**src/rtl/axi_lite_pkg.sv**
```systemverilog
// Shared AXI4-Lite constants and the arbiter path FSM state types.
package axi_lite_pkg;

  localparam int unsigned AXI_DATA_W = 32;
  localparam int unsigned AXI_STRB_W = 4;

  localparam logic [1:0] AXI_RESP_OKAY   = 2'b00;
  localparam logic [1:0] AXI_RESP_EXOKAY = 2'b01;
  localparam logic [1:0] AXI_RESP_SLVERR = 2'b10;
  localparam logic [1:0] AXI_RESP_DECERR = 2'b11;

  typedef enum logic [1:0] {WIdle, WAddr, WResp} wr_state_e;
  typedef enum logic [1:0] {RIdle, RAddr, RData} rd_state_e;

endpackage

```
**src/rtl/axi_lite_rr_arb2.sv**
```systemverilog
// Two-requester arbiter: combinational pick plus a "who won last" pointer that
// moves only when the caller accepts the pick.
module axi_lite_rr_arb2 #(
  parameter bit RR_EN = 1'b1
) (
  input  logic       aclk,
  input  logic       aresetn,
  input  logic [1:0] i_req,
  input  logic       i_advance,
  output logic [1:0] o_grant
);

  logic r_last_m1;

  always_comb begin
    o_grant = 2'b00;
    case (i_req)
      2'b01:   o_grant = 2'b01;
      2'b10:   o_grant = 2'b10;
      2'b11:   o_grant = (!RR_EN || r_last_m1) ? 2'b01 : 2'b10;
      default: o_grant = 2'b00;
    endcase
  end

  always_ff @(posedge aclk) begin
    if (!aresetn) begin
      r_last_m1 <= 1'b1;
    end else if (i_advance) begin
      r_last_m1 <= o_grant[1];
    end
  end

endmodule

```
**src/rtl/axi_lite_2to1_arbiter.sv**
```systemverilog
// AXI4-Lite 2->1 arbiter: independent write and read paths, one outstanding
// transaction each, grant held until the response handshake.
module axi_lite_2to1_arbiter
  import axi_lite_pkg::*;
#(
  parameter bit          RR_EN  = 1'b1,
  parameter int unsigned ADDR_W = 32
) (
  input  logic                  aclk,
  input  logic                  aresetn,
  input  logic [ADDR_W-1:0]     i_m0_awaddr,
  input  logic [2:0]            i_m0_awprot,
  input  logic                  i_m0_awvalid,
  output logic                  o_m0_awready,
  input  logic [AXI_DATA_W-1:0] i_m0_wdata,
  input  logic [AXI_STRB_W-1:0] i_m0_wstrb,
  input  logic                  i_m0_wvalid,
  output logic                  o_m0_wready,
  output logic [1:0]            o_m0_bresp,
  output logic                  o_m0_bvalid,
  input  logic                  i_m0_bready,
  input  logic [ADDR_W-1:0]     i_m0_araddr,
  input  logic [2:0]            i_m0_arprot,
  input  logic                  i_m0_arvalid,
  output logic                  o_m0_arready,
  output logic [AXI_DATA_W-1:0] o_m0_rdata,
  output logic [1:0]            o_m0_rresp,
  output logic                  o_m0_rvalid,
  input  logic                  i_m0_rready,
  input  logic [ADDR_W-1:0]     i_m1_awaddr,
  input  logic [2:0]            i_m1_awprot,
  input  logic                  i_m1_awvalid,
  output logic                  o_m1_awready,
  input  logic [AXI_DATA_W-1:0] i_m1_wdata,
  input  logic [AXI_STRB_W-1:0] i_m1_wstrb,
  input  logic                  i_m1_wvalid,
  output logic                  o_m1_wready,
  output logic [1:0]            o_m1_bresp,
  output logic                  o_m1_bvalid,
  input  logic                  i_m1_bready,
  input  logic [ADDR_W-1:0]     i_m1_araddr,
  input  logic [2:0]            i_m1_arprot,
  input  logic                  i_m1_arvalid,
  output logic                  o_m1_arready,
  output logic [AXI_DATA_W-1:0] o_m1_rdata,
  output logic [1:0]            o_m1_rresp,
  output logic                  o_m1_rvalid,
  input  logic                  i_m1_rready,
  output logic [ADDR_W-1:0]     o_s_awaddr,
  output logic [2:0]            o_s_awprot,
  output logic                  o_s_awvalid,
  input  logic                  i_s_awready,
  output logic [AXI_DATA_W-1:0] o_s_wdata,
  output logic [AXI_STRB_W-1:0] o_s_wstrb,
  output logic                  o_s_wvalid,
  input  logic                  i_s_wready,
  input  logic [1:0]            i_s_bresp,
  input  logic                  i_s_bvalid,
  output logic                  o_s_bready,
  output logic [ADDR_W-1:0]     o_s_araddr,
  output logic [2:0]            o_s_arprot,
  output logic                  o_s_arvalid,
  input  logic                  i_s_arready,
  input  logic [AXI_DATA_W-1:0] i_s_rdata,
  input  logic [1:0]            i_s_rresp,
  input  logic                  i_s_rvalid,
  output logic                  o_s_rready,
  output logic [1:0]            o_wr_grant,
  output logic [1:0]            o_rd_grant
);

  wr_state_e  r_wst;
  rd_state_e  r_rst;
  logic [1:0] r_wr_grant, r_rd_grant, w_wr_pick, w_rd_pick;
  logic       r_aw_done, r_w_done;
  logic       w_wr_start, w_rd_start, w_aw_hs, w_w_hs, w_b_hs, w_ar_hs, w_r_hs;
  logic       w_aw_rdy, w_w_rdy, w_b_vld, w_ar_rdy, w_r_vld;

  axi_lite_rr_arb2 #(.RR_EN(RR_EN)) u_wr_arb (
    .aclk     (aclk),
    .aresetn  (aresetn),
    .i_req    ({i_m1_awvalid, i_m0_awvalid}),
    .i_advance(w_wr_start),
    .o_grant  (w_wr_pick)
  );

  axi_lite_rr_arb2 #(.RR_EN(RR_EN)) u_rd_arb (
    .aclk     (aclk),
    .aresetn  (aresetn),
    .i_req    ({i_m1_arvalid, i_m0_arvalid}),
    .i_advance(w_rd_start),
    .o_grant  (w_rd_pick)
  );

  assign w_wr_start = (r_wst == WIdle) && (i_m0_awvalid || i_m1_awvalid);
  assign w_rd_start = (r_rst == RIdle) && (i_m0_arvalid || i_m1_arvalid);

  // Payloads follow the grant; valids and readies are additionally gated by state and reset.
  assign o_s_awaddr  = r_wr_grant[1] ? i_m1_awaddr : i_m0_awaddr;
  assign o_s_awprot  = r_wr_grant[1] ? i_m1_awprot : i_m0_awprot;
  assign o_s_wdata   = r_wr_grant[1] ? i_m1_wdata  : i_m0_wdata;
  assign o_s_wstrb   = r_wr_grant[1] ? i_m1_wstrb  : i_m0_wstrb;
  assign o_s_araddr  = r_rd_grant[1] ? i_m1_araddr : i_m0_araddr;
  assign o_s_arprot  = r_rd_grant[1] ? i_m1_arprot : i_m0_arprot;

  assign o_s_awvalid = aresetn && (r_wst == WAddr) && !r_aw_done &&
                       (r_wr_grant[1] ? i_m1_awvalid : i_m0_awvalid);
  assign o_s_wvalid  = aresetn && (r_wst == WAddr) && !r_w_done &&
                       (r_wr_grant[1] ? i_m1_wvalid : i_m0_wvalid);
  assign o_s_bready  = aresetn && (r_wst == WResp) &&
                       (r_wr_grant[1] ? i_m1_bready : i_m0_bready);
  assign o_s_arvalid = aresetn && (r_rst == RAddr) &&
                       (r_rd_grant[1] ? i_m1_arvalid : i_m0_arvalid);
  assign o_s_rready  = aresetn && (r_rst == RData) &&
                       (r_rd_grant[1] ? i_m1_rready : i_m0_rready);

  assign w_aw_hs = o_s_awvalid && i_s_awready;
  assign w_w_hs  = o_s_wvalid && i_s_wready;
  assign w_b_hs  = o_s_bready && i_s_bvalid;
  assign w_ar_hs = o_s_arvalid && i_s_arready;
  assign w_r_hs  = o_s_rready && i_s_rvalid;

  // Master-facing handshakes depend only on S inputs and registered state.
  assign w_aw_rdy = aresetn && (r_wst == WAddr) && !r_aw_done && i_s_awready;
  assign w_w_rdy  = aresetn && (r_wst == WAddr) && !r_w_done && i_s_wready;
  assign w_b_vld  = aresetn && (r_wst == WResp) && i_s_bvalid;
  assign w_ar_rdy = aresetn && (r_rst == RAddr) && i_s_arready;
  assign w_r_vld  = aresetn && (r_rst == RData) && i_s_rvalid;

  assign o_m0_awready = w_aw_rdy && r_wr_grant[0];
  assign o_m1_awready = w_aw_rdy && r_wr_grant[1];
  assign o_m0_wready  = w_w_rdy && r_wr_grant[0];
  assign o_m1_wready  = w_w_rdy && r_wr_grant[1];
  assign o_m0_bvalid  = w_b_vld && r_wr_grant[0];
  assign o_m1_bvalid  = w_b_vld && r_wr_grant[1];
  assign o_m0_arready = w_ar_rdy && r_rd_grant[0];
  assign o_m1_arready = w_ar_rdy && r_rd_grant[1];
  assign o_m0_rvalid  = w_r_vld && r_rd_grant[0];
  assign o_m1_rvalid  = w_r_vld && r_rd_grant[1];
  assign o_m0_bresp   = i_s_bresp;
  assign o_m1_bresp   = i_s_bresp;
  assign o_m0_rdata   = i_s_rdata;
  assign o_m1_rdata   = i_s_rdata;
  assign o_m0_rresp   = i_s_rresp;
  assign o_m1_rresp   = i_s_rresp;
  assign o_wr_grant   = r_wr_grant;
  assign o_rd_grant   = r_rd_grant;

  always_ff @(posedge aclk) begin
    if (!aresetn) begin
      r_wst      <= WIdle;
      r_wr_grant <= 2'b00;
      r_aw_done  <= 1'b0;
      r_w_done   <= 1'b0;
    end else begin
      unique case (r_wst)
        WIdle: if (w_wr_start) begin
          r_wr_grant <= w_wr_pick;
          r_wst      <= WAddr;
        end
        WAddr: begin
          if (w_aw_hs) r_aw_done <= 1'b1;
          if (w_w_hs)  r_w_done  <= 1'b1;
          if ((r_aw_done || w_aw_hs) && (r_w_done || w_w_hs)) r_wst <= WResp;
        end
        WResp: if (w_b_hs) begin
          r_wst      <= WIdle;
          r_wr_grant <= 2'b00;
          r_aw_done  <= 1'b0;
          r_w_done   <= 1'b0;
        end
        default: r_wst <= WIdle;
      endcase
    end
  end

  always_ff @(posedge aclk) begin
    if (!aresetn) begin
      r_rst      <= RIdle;
      r_rd_grant <= 2'b00;
    end else begin
      unique case (r_rst)
        RIdle: if (w_rd_start) begin
          r_rd_grant <= w_rd_pick;
          r_rst      <= RAddr;
        end
        RAddr: if (w_ar_hs) r_rst <= RData;
        RData: if (w_r_hs) begin
          r_rst      <= RIdle;
          r_rd_grant <= 2'b00;
        end
        default: r_rst <= RIdle;
      endcase
    end
  end

endmodule
```
**config.mk**
```make
export PLATFORM = asap7
export DESIGN_NAME = axi_lite_2to1_arbiter
export DESIGN_NICKNAME = d
export VERILOG_FILES = /design/src/rtl/axi_lite_pkg.sv /design/src/rtl/axi_lite_rr_arb2.sv /design/src/rtl/axi_lite_2to1_arbiter.sv
export SDC_FILE = /design/constraint.sdc
export NUM_CORES = 1
export LEC_CHECK = 0
export BUFFER_PORTS_ARGS = -buffer_cell BUFx2_ASAP7_75t_R
export CAP_MARGIN = 5
export CELL_PAD_IN_SITES_DETAIL_PLACEMENT = 1
export CELL_PAD_IN_SITES_GLOBAL_PLACEMENT = 2
export CORE_ASPECT_RATIO = 0.6
export CORE_MARGIN = 1.2
export CORE_UTILIZATION = 13
export CORNER = TC
export CTS_CLUSTER_DIAMETER = 5
export DETAILED_ROUTE_END_ITERATION = 10
export GPL_ROUTABILITY_DRIVEN = 1
export HOLD_SLACK_MARGIN = 3.0
export PLACE_DENSITY_LB_ADDON = 0.1
export SLEW_MARGIN = 10
export SYNTH_ARGS = -nofsm -noshare
export SYNTH_HDL_FRONTEND = slang
export SYNTH_HIERARCHICAL = 1
export SYNTH_MINIMUM_KEEP_SIZE = 0
export SYNTH_SLANG_ARGS = --single-unit
```
**constraint.sdc**
```tcl
# times in ps, capacitances in fF
create_clock -name aclk -period 280 [get_ports aclk]
set_clock_uncertainty 5 [all_clocks]
set_input_delay 14 -clock aclk [delete_from_list [all_inputs] [get_ports aclk]]
set_output_delay 14 -clock aclk [all_outputs]
set_load 2 [all_outputs]
```
==> results of run 1 <==
## area by class of cell
class,count,area [sq um]
flip-flops and latches,12,3.51
clock buffers,4,0.598
inverters,14,0.700
multi-input cells,289,26.1
fillers,1643,223
well taps,96,2.80
repair buffers,366,27.1
## worst min path at each step
stage / cells past startpoint / slack, ps / start / end
global placement: 0 / 23 / i_s_rdata[10] / o_m0_rdata[10]
finish: 2 / 11 / aresetn / r_w_done
CTS: 2 / 10 / aresetn / r_aw_done
floorplan: 2 / 22 / aresetn / u_rd_arb/r_last_m1
detailed placement: 0 / 23 / i_s_rdata[10] / o_m0_rdata[10]
global route: 2 / 13 / aresetn / r_w_done
## repair_timing
action | 4_1_cts | 5_1_grt
setup endpoints to repair | 1 | 79
cloned | 0 | 0
gates resized for setup | 1 | 8
setup buffers | 0 | 4
## cell families (layout without fill, tap and decap cells)
family | after synthesis | count (layout) | share of synthesized area (%)
compound gates | 134 | 134 | 32.2
flops | 12 | 12 | 9.28
simple gates | 155 | 155 | 37.1
buf+inv | 114 | 384 | 21.4
## registers in the layout, summed over array words and instances (netlist names)
register and count:
r_rst 2, o_rd_grant 2, o_wr_grant 2, r_wst 2, u_rd_arb/r_last_m1 1, r_w_done 1, u_wr_arb/r_last_m1 1, r_aw_done 1
## worst max-delay path: stages (launching register included)
cell and delay, ps:
DFFHQNx2 73, INVx3 27, BUFx10 37, AND4x1 37, BUFx2 23
## power breakdown
group | total, mW | internal [mW] | leakage, nW | switching, mW
Sequential | 0.0624 | 0.0575 | 2.74 | 0.00490
Clock | 0.0581 | 0.0397 | 0.784 | 0.0183
Combinational | 0.272 | 0.159 | 50.6 | 0.113
## layout by cell type, fill, tap and decap left out, types with 4 or more instances in the layout
cell type,synthesis,routed
AND2x2,119,119
AND3x1,13,13
AND4x1,10,10
AO21x1,113,113
AO21x2,4,4
BUFx2,96,354
BUFx3,3,9
DFFHQNx1,12,11
INVx1,10,9
INVx2,4,4
NAND2x1,5,5
OA21x2,8,8
## metal layers
metal / global-route usage (%) / vias up / part of all wire, %
M7: 0 / - / 0
M1: - / 1846 / -
M2: 10.2 / 2169 / 28
M4: 4.09 / 392 / 13
M3: 11.0 / 415 / 38
M5: 6.94 / 33 / 20
M6: 0.395 / 0 / 0.56
==> metrics.md, run 1 <==
| Metric | Value |
|---|---|
| Setup TNS | `0 ps` |
| IO Count | `~460` |
| DR WL/cell | `approximately 2.7 um` |
| R2R Setup Slk | `50 ps` |
| Pin count of the biggest net entering global routing | `between 40 and 50` |
| Syn_nets | `680` |
| Cell at the root of the clock tree | `BUFx8` |
| Detail Route Antenna Nets | `0` |
| Core area | `284 sq um` |
| PwrDens | `6450 mW/mm^2` |
| Full die area | `roughly 380 sq um` |
| Clk sinks | `12` |
| Setup crit start | `o_wr_grant[1]` |
| Gr usage total | `roughly 6.5%` |
| M4 routed WL | `276 um` |
| P_leak | `around 54 nW` |
| Post-synth top flop | `DFFHQNx1` |
| # diodes | `0` |
| Final core area utilization | `between 20% and 30%` |
| Synth top cells by count | `AND2x2 (119), AO21x1 (113), BUFx2 (96)` |
| Outcome | `finished, final reports clean` |
| Synth warn | `34` |
| Hold Worst Slack | `~11 ps` |
| FFs w/ async S/R, synth | `0%` |
| Unrepaired setup endpoints after global routing | `true` |
| Post-DR vias/cell | `a little over 6` |
| M3 wire len | `between 800 and 900 um` |
| Cells on worst reg2reg path | `6` |
| Total CTS buffers | `3` |
| CP Class | `flop to output port` |
| GPL Wtd Cong | `between 0.5 and 0.6` |
| Area contributors post-synth | `AND2x2 (28%), AO21x1 (26%), BUFx2 (19%)` |
| Place WS | `43.7 ps` |
| Max cap viols | `0` |
| Register area share after synthesis | `9.28%` |
| DP Area | `59.7 sq um` |
| Htree depth | `1` |
| Worst setup EP type | `output port` |
| Final HPWL DP | `approximately 1.9 mm` |
| Yosys top cell area share | `between 20% and 30%` |
| Syn Area/Cell | `between 0.09 and 0.1 sq um` |
| Syn Inst Count | `415` |
| Max Freq | `3670 MHz` |
| Initial Utilization | `between 10% and 20%` |
| Vias in the first global route | `between 5000 and 6000` |
| Worst setup margin | `7.86 ps` |
| VDD IR max | `0.00306 V` |
| CP startpoint kind | `flop` |
| DRC violations left | `0` |
| Maximum buffer depth of the clock tree | `2` |
| # setup viols final | `0` |
| DRT Pass-1 Iters | `3` |
| CTS tree | `built` |
| Grt ovf | `0` |
| I/O Buffers | `353` |
| Final period utilization | `between 90% and 100%` |
| Die W | `around 24 um` |
| Unique masters post-synth | `23` |
| Critical Path End | `o_m1_awready` |
| Worst path arrival time | `~250 ps` |
| Worst-path fanout max | `between 40 and 50` |
| Mapped Area | `about 38 sq um` |
| Crit path time final | `272 ps` |
| Worst-skew pair later-pin latency | `approximately 43 ps` |
| Final wirelength | `2.13 mm` |
| Design area | `60.8 sq um` |
| Crit path required time | `261 ps` |
| WL M2 | `between 600 and 700 um` |
| Hold WC Path Type | `input port to flop` |
| Worst-Margin Slew | `between 70 and 80 ps` |
| Row cnt | `48` |
| Clock transition at path regs | `12 ps` |
| Max Slew Vio Count | `0` |
| First-pass GRT wire length | `between 3 and 4 mm` |
| RR Endpoint | `r_wst[1]` |
| Fraction of layout cells with a size suffix above 1 | `about three quarters` |
| Flops & latches, synth | `12` |
| Final Non-Filler Cells | `between 700 and 800` |
| Detailed Route Iter0 Violations | `38` |
| Total power | `approximately 0.39 mW` |
| Reg2reg start | `o_wr_grant[1]` |
| Placed cells | `773` |
| Rel. slew slack | `between 70% and 80%` |
| Count leader, synth | `AND2x2` |
| Synthesis-to-finish area growth | `61.3%` |
| Final #Nets | `~950` |
| Die Y | `between 15 and 20 um` |
| DR vias | `~4900` |
| Largest area contributor in the netlist | `AND2x2` |
| Cts hold-fix bufs | `0` |
| Final Hold Fails | `0` |
Power figures use the tool's default switching activity.
==> inputs of run 2 (changes only) <==
- GPL_TIMING_DRIVEN: unset -> 0
==> run 2 against run 1 <==
Compared with the run above:
- non-clock buffer count is 159 higher
- sequential power hardly changed
- first-iteration DRC count is 53% higher
- critical endpoint unchanged
- worst hold slack better by 1.1 ps
- combinational power is 17% higher
- critical path type unchanged
- register-to-register slack worse by 4 ps
==> metrics.md, run 2 (synthesis results as in run 1) <==
| Metric | Value |
|---|---|
| DR vias | `roughly 5500` |
| Slowest stage cell, crit path | `DFFHQNx1` |
| Final core area utilization | `25.4%` |
| Setup TNS | `0 ps` |
| Pin count of the biggest net entering global routing | `11` |
| Total CTS buffers | `3` |
| DR WL/cell | `approximately 2.6 um` |
| R2R Setup Slk | `46 ps` |
| DRT Pass-1 Iters | `2` |
| Clk sinks | `12` |
| Hold WC Path Type | `input port to flop` |
| Sequential Area | `about 3.5 sq um` |
| Worst-skew pair later-pin latency | `43 ps` |
| Worst-Margin Slew | `slightly above 70 ps` |
| Fill cells | `around 1800` |
| Final HPWL DP | `around 2.3 mm` |
| Reg2reg start | `r_wst[0]` |
| Setup crit start | `r_wst[0]` |
| Detail Route Antenna Nets | `0` |
| Multi-input logic area | `between 20 and 30 sq um` |
| # setup viols final | `0` |
| Vias in the first global route | `about 5800` |
| Outcome | `finished, final reports clean` |
| Post-DR vias/cell | `between 5 and 6` |
| PwrDens | `just over 6000 mW/mm^2` |
| Max Slew Vio Count | `0` |
| Critical path cell sequence | `INVx2 > AND3x1 > AND4x1 > BUFx2` |
| Commonest non-fill, non-tap cells in the layout | `BUFx2 (520), AND2x2 (119), AO21x1 (113)` |
| Die Y | `~16 um` |
| DRC violations left | `0` |
| Gr usage total | `just over 7%` |
| Hold Worst Slack | `between 10 and 15 ps` |
| Synthesis-to-finish area growth | `91.3%` |
| I/O Buffers | `between 400 and 500` |
| Core area | `around 280 sq um` |
| P_leak | `about 65 nW` |
| Row cnt | `48` |
| Full die area | `about 380 sq um` |
| CP startpoint kind | `flop` |
| Final period utilization | `between 90 and 100%` |
| Cell at the root of the clock tree | `BUFx8` |
| Final Hold Fails | `0` |
| Maximum buffer depth of the clock tree | `2` |
| Max incr delay on CP | `slightly below 80 ps` |
| Grt ovf | `0` |
| Design area | `roughly 72 sq um` |
| Final #Nets | `1110` |
| DP Area | `71.5 sq um` |
| Final wirelength | `around 2.4 mm` |
| Unrepaired setup endpoints after global routing | `false` |
| # diodes | `0` |
| Max cap viols | `0` |
| GPL Wtd Cong | `0.567` |
| First-pass GRT wire length | `3.37 mm` |
| Clock transition at path regs | `13 ps` |
| Hold Path Depth | `3` |
| Most common cell after layout, fill and taps aside | `BUFx2` |
| Total power | `0.444 mW` |
| CTS tree | `built` |
| Placed cells | `roughly 940` |
| VDD IR max | `around 0.0027 V` |
| Die W | `24.4 um` |
| Worst path arrival time | `249 ps` |
| Rel. slew slack | `approximately 77%` |
| Worst-path fanout max | `7` |
| Worst setup margin | `around 12 ps` |
| Fraction of layout cells with a size suffix above 1 | `around 80%` |
| Detailed Route Iter0 Violations | `between 50 and 60` |
| CP Class | `flop to output port` |
| Htree depth | `1` |
| Place WS | `between 30 and 40 ps` |
| Crit path time final | `~270 ps` |
| Cells on worst reg2reg path | `5` |
| Crit path required time | `between 200 and 300 ps` |
| Critical Path End | `o_m1_awready` |
| Initial Utilization | `between 10% and 20%` |
| Final Non-Filler Cells | `between 900 and 1000` |
| Worst setup EP type | `output port` |
| Max Freq | `around 3700 MHz` |
| IO Count | `~460` |
| Total setup buffers inserted after CTS | `0` |
| RR Endpoint | `r_wst[1]` |
[run 2: worst min-delay path by stage]
stage                       startpoint                 end  slack, ps
after floorplan                aresetn  u_rd_arb/r_last_m1         22
after global placement         aresetn  u_wr_arb/r_last_m1         51
after detailed placement       aresetn  u_wr_arb/r_last_m1         51
after CTS                 i_m1_awvalid  u_wr_arb/r_last_m1         12
after global routing      i_m1_arvalid  u_rd_arb/r_last_m1         14
final                     i_m1_awvalid  u_wr_arb/r_last_m1         12
[run 2: power breakdown]
| part | switching (mW) | internal (mW) | total [mW] | leakage [nW] |
|---|---|---|---|---|
| Combinational | 0.132 | 0.187 | 0.319 | 61.2 |
| Sequential | 0.00501 | 0.0574 | 0.0624 | 2.68 |
| Clock | 0.0194 | 0.0428 | 0.0622 | 0.853 |
[run 2: timing repair]
item | 4_1_cts | 5_1_grt
resized for setup | 2 | 0
hold buffers | 1 | 0
endpoints found under the hold margin | 1 | 0
endpoints found under the setup margin | 40 | 37
[run 2: routing by layer]
layer	vias up	wire length [um]	track usage, %
M6	6	4	0.198
M5	10	484	7.84
M3	535	907	12.6
M2	2400	687	11.3
M7	-	0	0
M1	2164	-	-
M4	344	314	4.36
[run 2: critical path, delay by kind of cell, from the launching register on]
kind / cells / cell delay [ps]
buffers and inverters: 2 / 49
flip-flops: 1 / 77
AND/OR/NAND/NOR: 2 / 79
[run 2: area by class of cell]
type	instances	share of cell area (%)
clock buffers	4	0.889
flip-flops and latches	12	4.85
plain buffers	99	10.2
inverters	14	0.949
repair buffers	426	43.0
well taps	96	3.88
multi-input cells	289	36.2
==> inputs of run 3 (changes only) <==
- REMOVE_ABC_BUFFERS: unset -> 1
==> run 3 against run 2 <==
Compared with the run above:
- core utilization down 2.5 points
- total power down 4.2%
- cell count down 15%
- global-route usage up 1.7 points
- die area unchanged
- sequential share of layout area up 0.60 points
- largest cell class unchanged
==> metrics.md, run 3 (synthesis results as in run 1) <==
| Metric | Value |
|---|---|
| Htree depth | `1` |
| Most common cell after layout, fill and taps aside | `BUFx2` |
| RR Endpoint | `r_wst[1]` |
| Commonest non-fill, non-tap cells in the layout | `BUFx2 (346), AND2x2 (118), AO21x1 (111)` |
| # setup viols final | `0` |
| Buf/Inv on CP | `3` |
| Final Non-Filler Cells | `803` |
| Rel. slew slack | `72.8%` |
| Clk sinks | `12` |
| CP top delay family | `buffers and inverters` |
| Unrepaired setup endpoints after global routing | `true` |
| Detailed Route Iter0 Violations | `57` |
| Global routing usage on M3 | `between 10% and 20%` |
| PwrDens | `approximately 6500 mW/mm^2` |
| Final Hold Fails | `0` |
| Crit path time final | `around 270 ps` |
| Setup TNS | `0 ps` |
| Row cnt | `48` |
| Worst path arrival time | `255 ps` |
| M4 routed WL | `around 490 um` |
| Max cap viols | `0` |
| GR peak layer | `M2` |
| Full die area | `approximately 380 sq um` |
| M4 GRT Util | `between 7 and 8%` |
| M3 wire len | `roughly 870 um` |
| Total power | `0.425 mW` |
| Final wirelength | `~3.0 mm` |
| Final core area utilization | `roughly 23%` |
| I/O Buffers | `around 350` |
| Grt M2 use | `between 15 and 20%` |
| WL M2 | `about 980 um` |
| Total CTS buffers | `3` |
| Design area | `about 65 sq um` |
| Outcome | `finished, final reports clean` |
| Initial Utilization | `13.3%` |
| Die Y | `~16 um` |
| Reg2reg start | `o_wr_grant[1]` |
| Hold Path Depth | `3` |
| Max Slew Vio Count | `0` |
| Final #Nets | `973` |
| DRT Pass-1 Iters | `4` |
| Max incr delay on CP | `~70 ps` |
| Final period utilization | `a little over nine tenths` |
| # diodes | `0` |
| CP Class | `flop to output port` |
| Fill cells | `between 1500 and 2000` |
| P_leak | `64.3 nW` |
| R2R Setup Slk | `~8.1 ps` |
| Maximum buffer depth of the clock tree | `2` |
| Hold WC Path Type | `input port to flop` |
| Core area | `284 sq um` |
| IO Count | `462` |
| Slowest stage cell, crit path | `DFFHQNx2` |
| Critical path cell sequence | `BUFx6f > BUFx4f > AND2x4 > AO21x1 > AND3x1 > BUFx3` |
| Post-DR vias/cell | `6.57` |
| Setup crit start | `o_wr_grant[1]` |
| Hold Path Origin | `i_m1_awvalid` |
| DRC violations left | `0` |
| CP startpoint kind | `flop` |
| Die W | `24.4 um` |
| Sink of the worst hold path | `u_wr_arb/r_last_m1` |
| DR WL/cell | `between 3 and 4 um` |
| Crit path required time | `~260 ps` |
| Cts hold-fix bufs | `0` |
| Detail Route Antenna Nets | `0` |
| Cell at the root of the clock tree | `BUFx8` |
| Pin count of the biggest net entering global routing | `23` |
| CTS tree | `built` |
| Place WS | `-145 ps` |
| VDD IR max | `approximately 0.003 V` |
| Fraction of layout cells with a size suffix above 1 | `between 70% and 80%` |
| GPL Wtd Cong | `~0.56` |
| DR vias | `approximately 5300` |
| Worst setup EP type | `output port` |
| Gr usage total | `about 9%` |
| Max Freq | `3650 MHz` |
| Worst setup margin | `a little under 6 ps` |
| Worst-skew pair later-pin latency | `roughly 43 ps` |
| Vias in the first global route | `5175` |
| DP Area | `around 60 sq um` |
| Clock transition at path regs | `approximately 13 ps` |
| Worst-path fanout max | `5` |
| First-pass GRT wire length | `about 4 mm` |
| Synthesis-to-finish area growth | `72.4%` |
| Final HPWL DP | `~2.5 mm` |
| Cells on worst reg2reg path | `8` |
| Worst-Margin Slew | `between 80 and 90 ps` |
| Hold Worst Slack | `14.0 ps` |
| Grt ovf | `0` |
| Placed cells | `between 700 and 800` |
-- run 3: changes by cell type in the layout (fill, tap and decap cells not counted), moves of 2 or more --
| cell | change |
|---|---|
| AO21x1 | -2 |
| AO21x2 | +2 |
| BUFx12f | +4 |
| BUFx16f | +3 |
| BUFx2 | -174 |
| BUFx3 | +18 |
| BUFx6f | +5 |
| BUFx8 | +3 |
| DFFHQNx1 | -2 |
| INVx4 | +2 |
-- run 3: how the worst max path moves through the flow --
| stage | to | depth (start not counted) |
|---|---|---|
| after floorplan | o_wr_grant[1] | 5 |
| after global placement | o_wr_grant[1] | 5 |
| after detailed placement | o_rd_grant[1] | 6 |
| after CTS | o_s_arvalid | 5 |
| after global routing | o_s_wvalid | 6 |
| final | o_s_awvalid | 6 |
-- run 3: worst min-delay path: stages --
cell    delay (ps)
BUFx2           19
OA21x2          19
AO21x2          23
-- run 3: cell type report --
class | instances | area, sq um | area share, %
timing repair inverter | 3 | 0.292 | 0.449
inverter | 14 | 0.831 | 1.28
multi-input combinational | 289 | 26.2 | 40.3
clock buffer | 4 | 0.642 | 0.987
timing repair buffer | 385 | 30.7 | 47.2
tap | 96 | 2.80 | 4.31
sequential | 12 | 3.54 | 5.45
-- run 3: timing repair --
item                                   4_1_cts  5_1_grt
setup buffers                               20        5
gates resized for setup                     13       16
pin swaps                                    1        5
endpoints found under the hold margin        0        0
cloned                                       6        1
setup endpoints to repair                   92       52
-- run 3: where the power goes --
part / internal, mW / switching, mW / leakage (nW)
logic: 0.176 / 0.123 / 60.6
clock network: 0.0428 / 0.0200 / 0.853
registers: 0.0577 / 0.00572 / 2.84
total: 0.277 / 0.148 / 64.3
-- run 3: metal layers --
| layer | up-vias | part of all wire (%) |
|---|---|---|
| M7 | - | 0.033 |
| M6 | 14 | 5.8 |
| M5 | 103 | 16 |
| M4 | 351 | 16 |
| M3 | 471 | 29 |
| M2 | 2446 | 33 |
| M1 | 1890 | - |
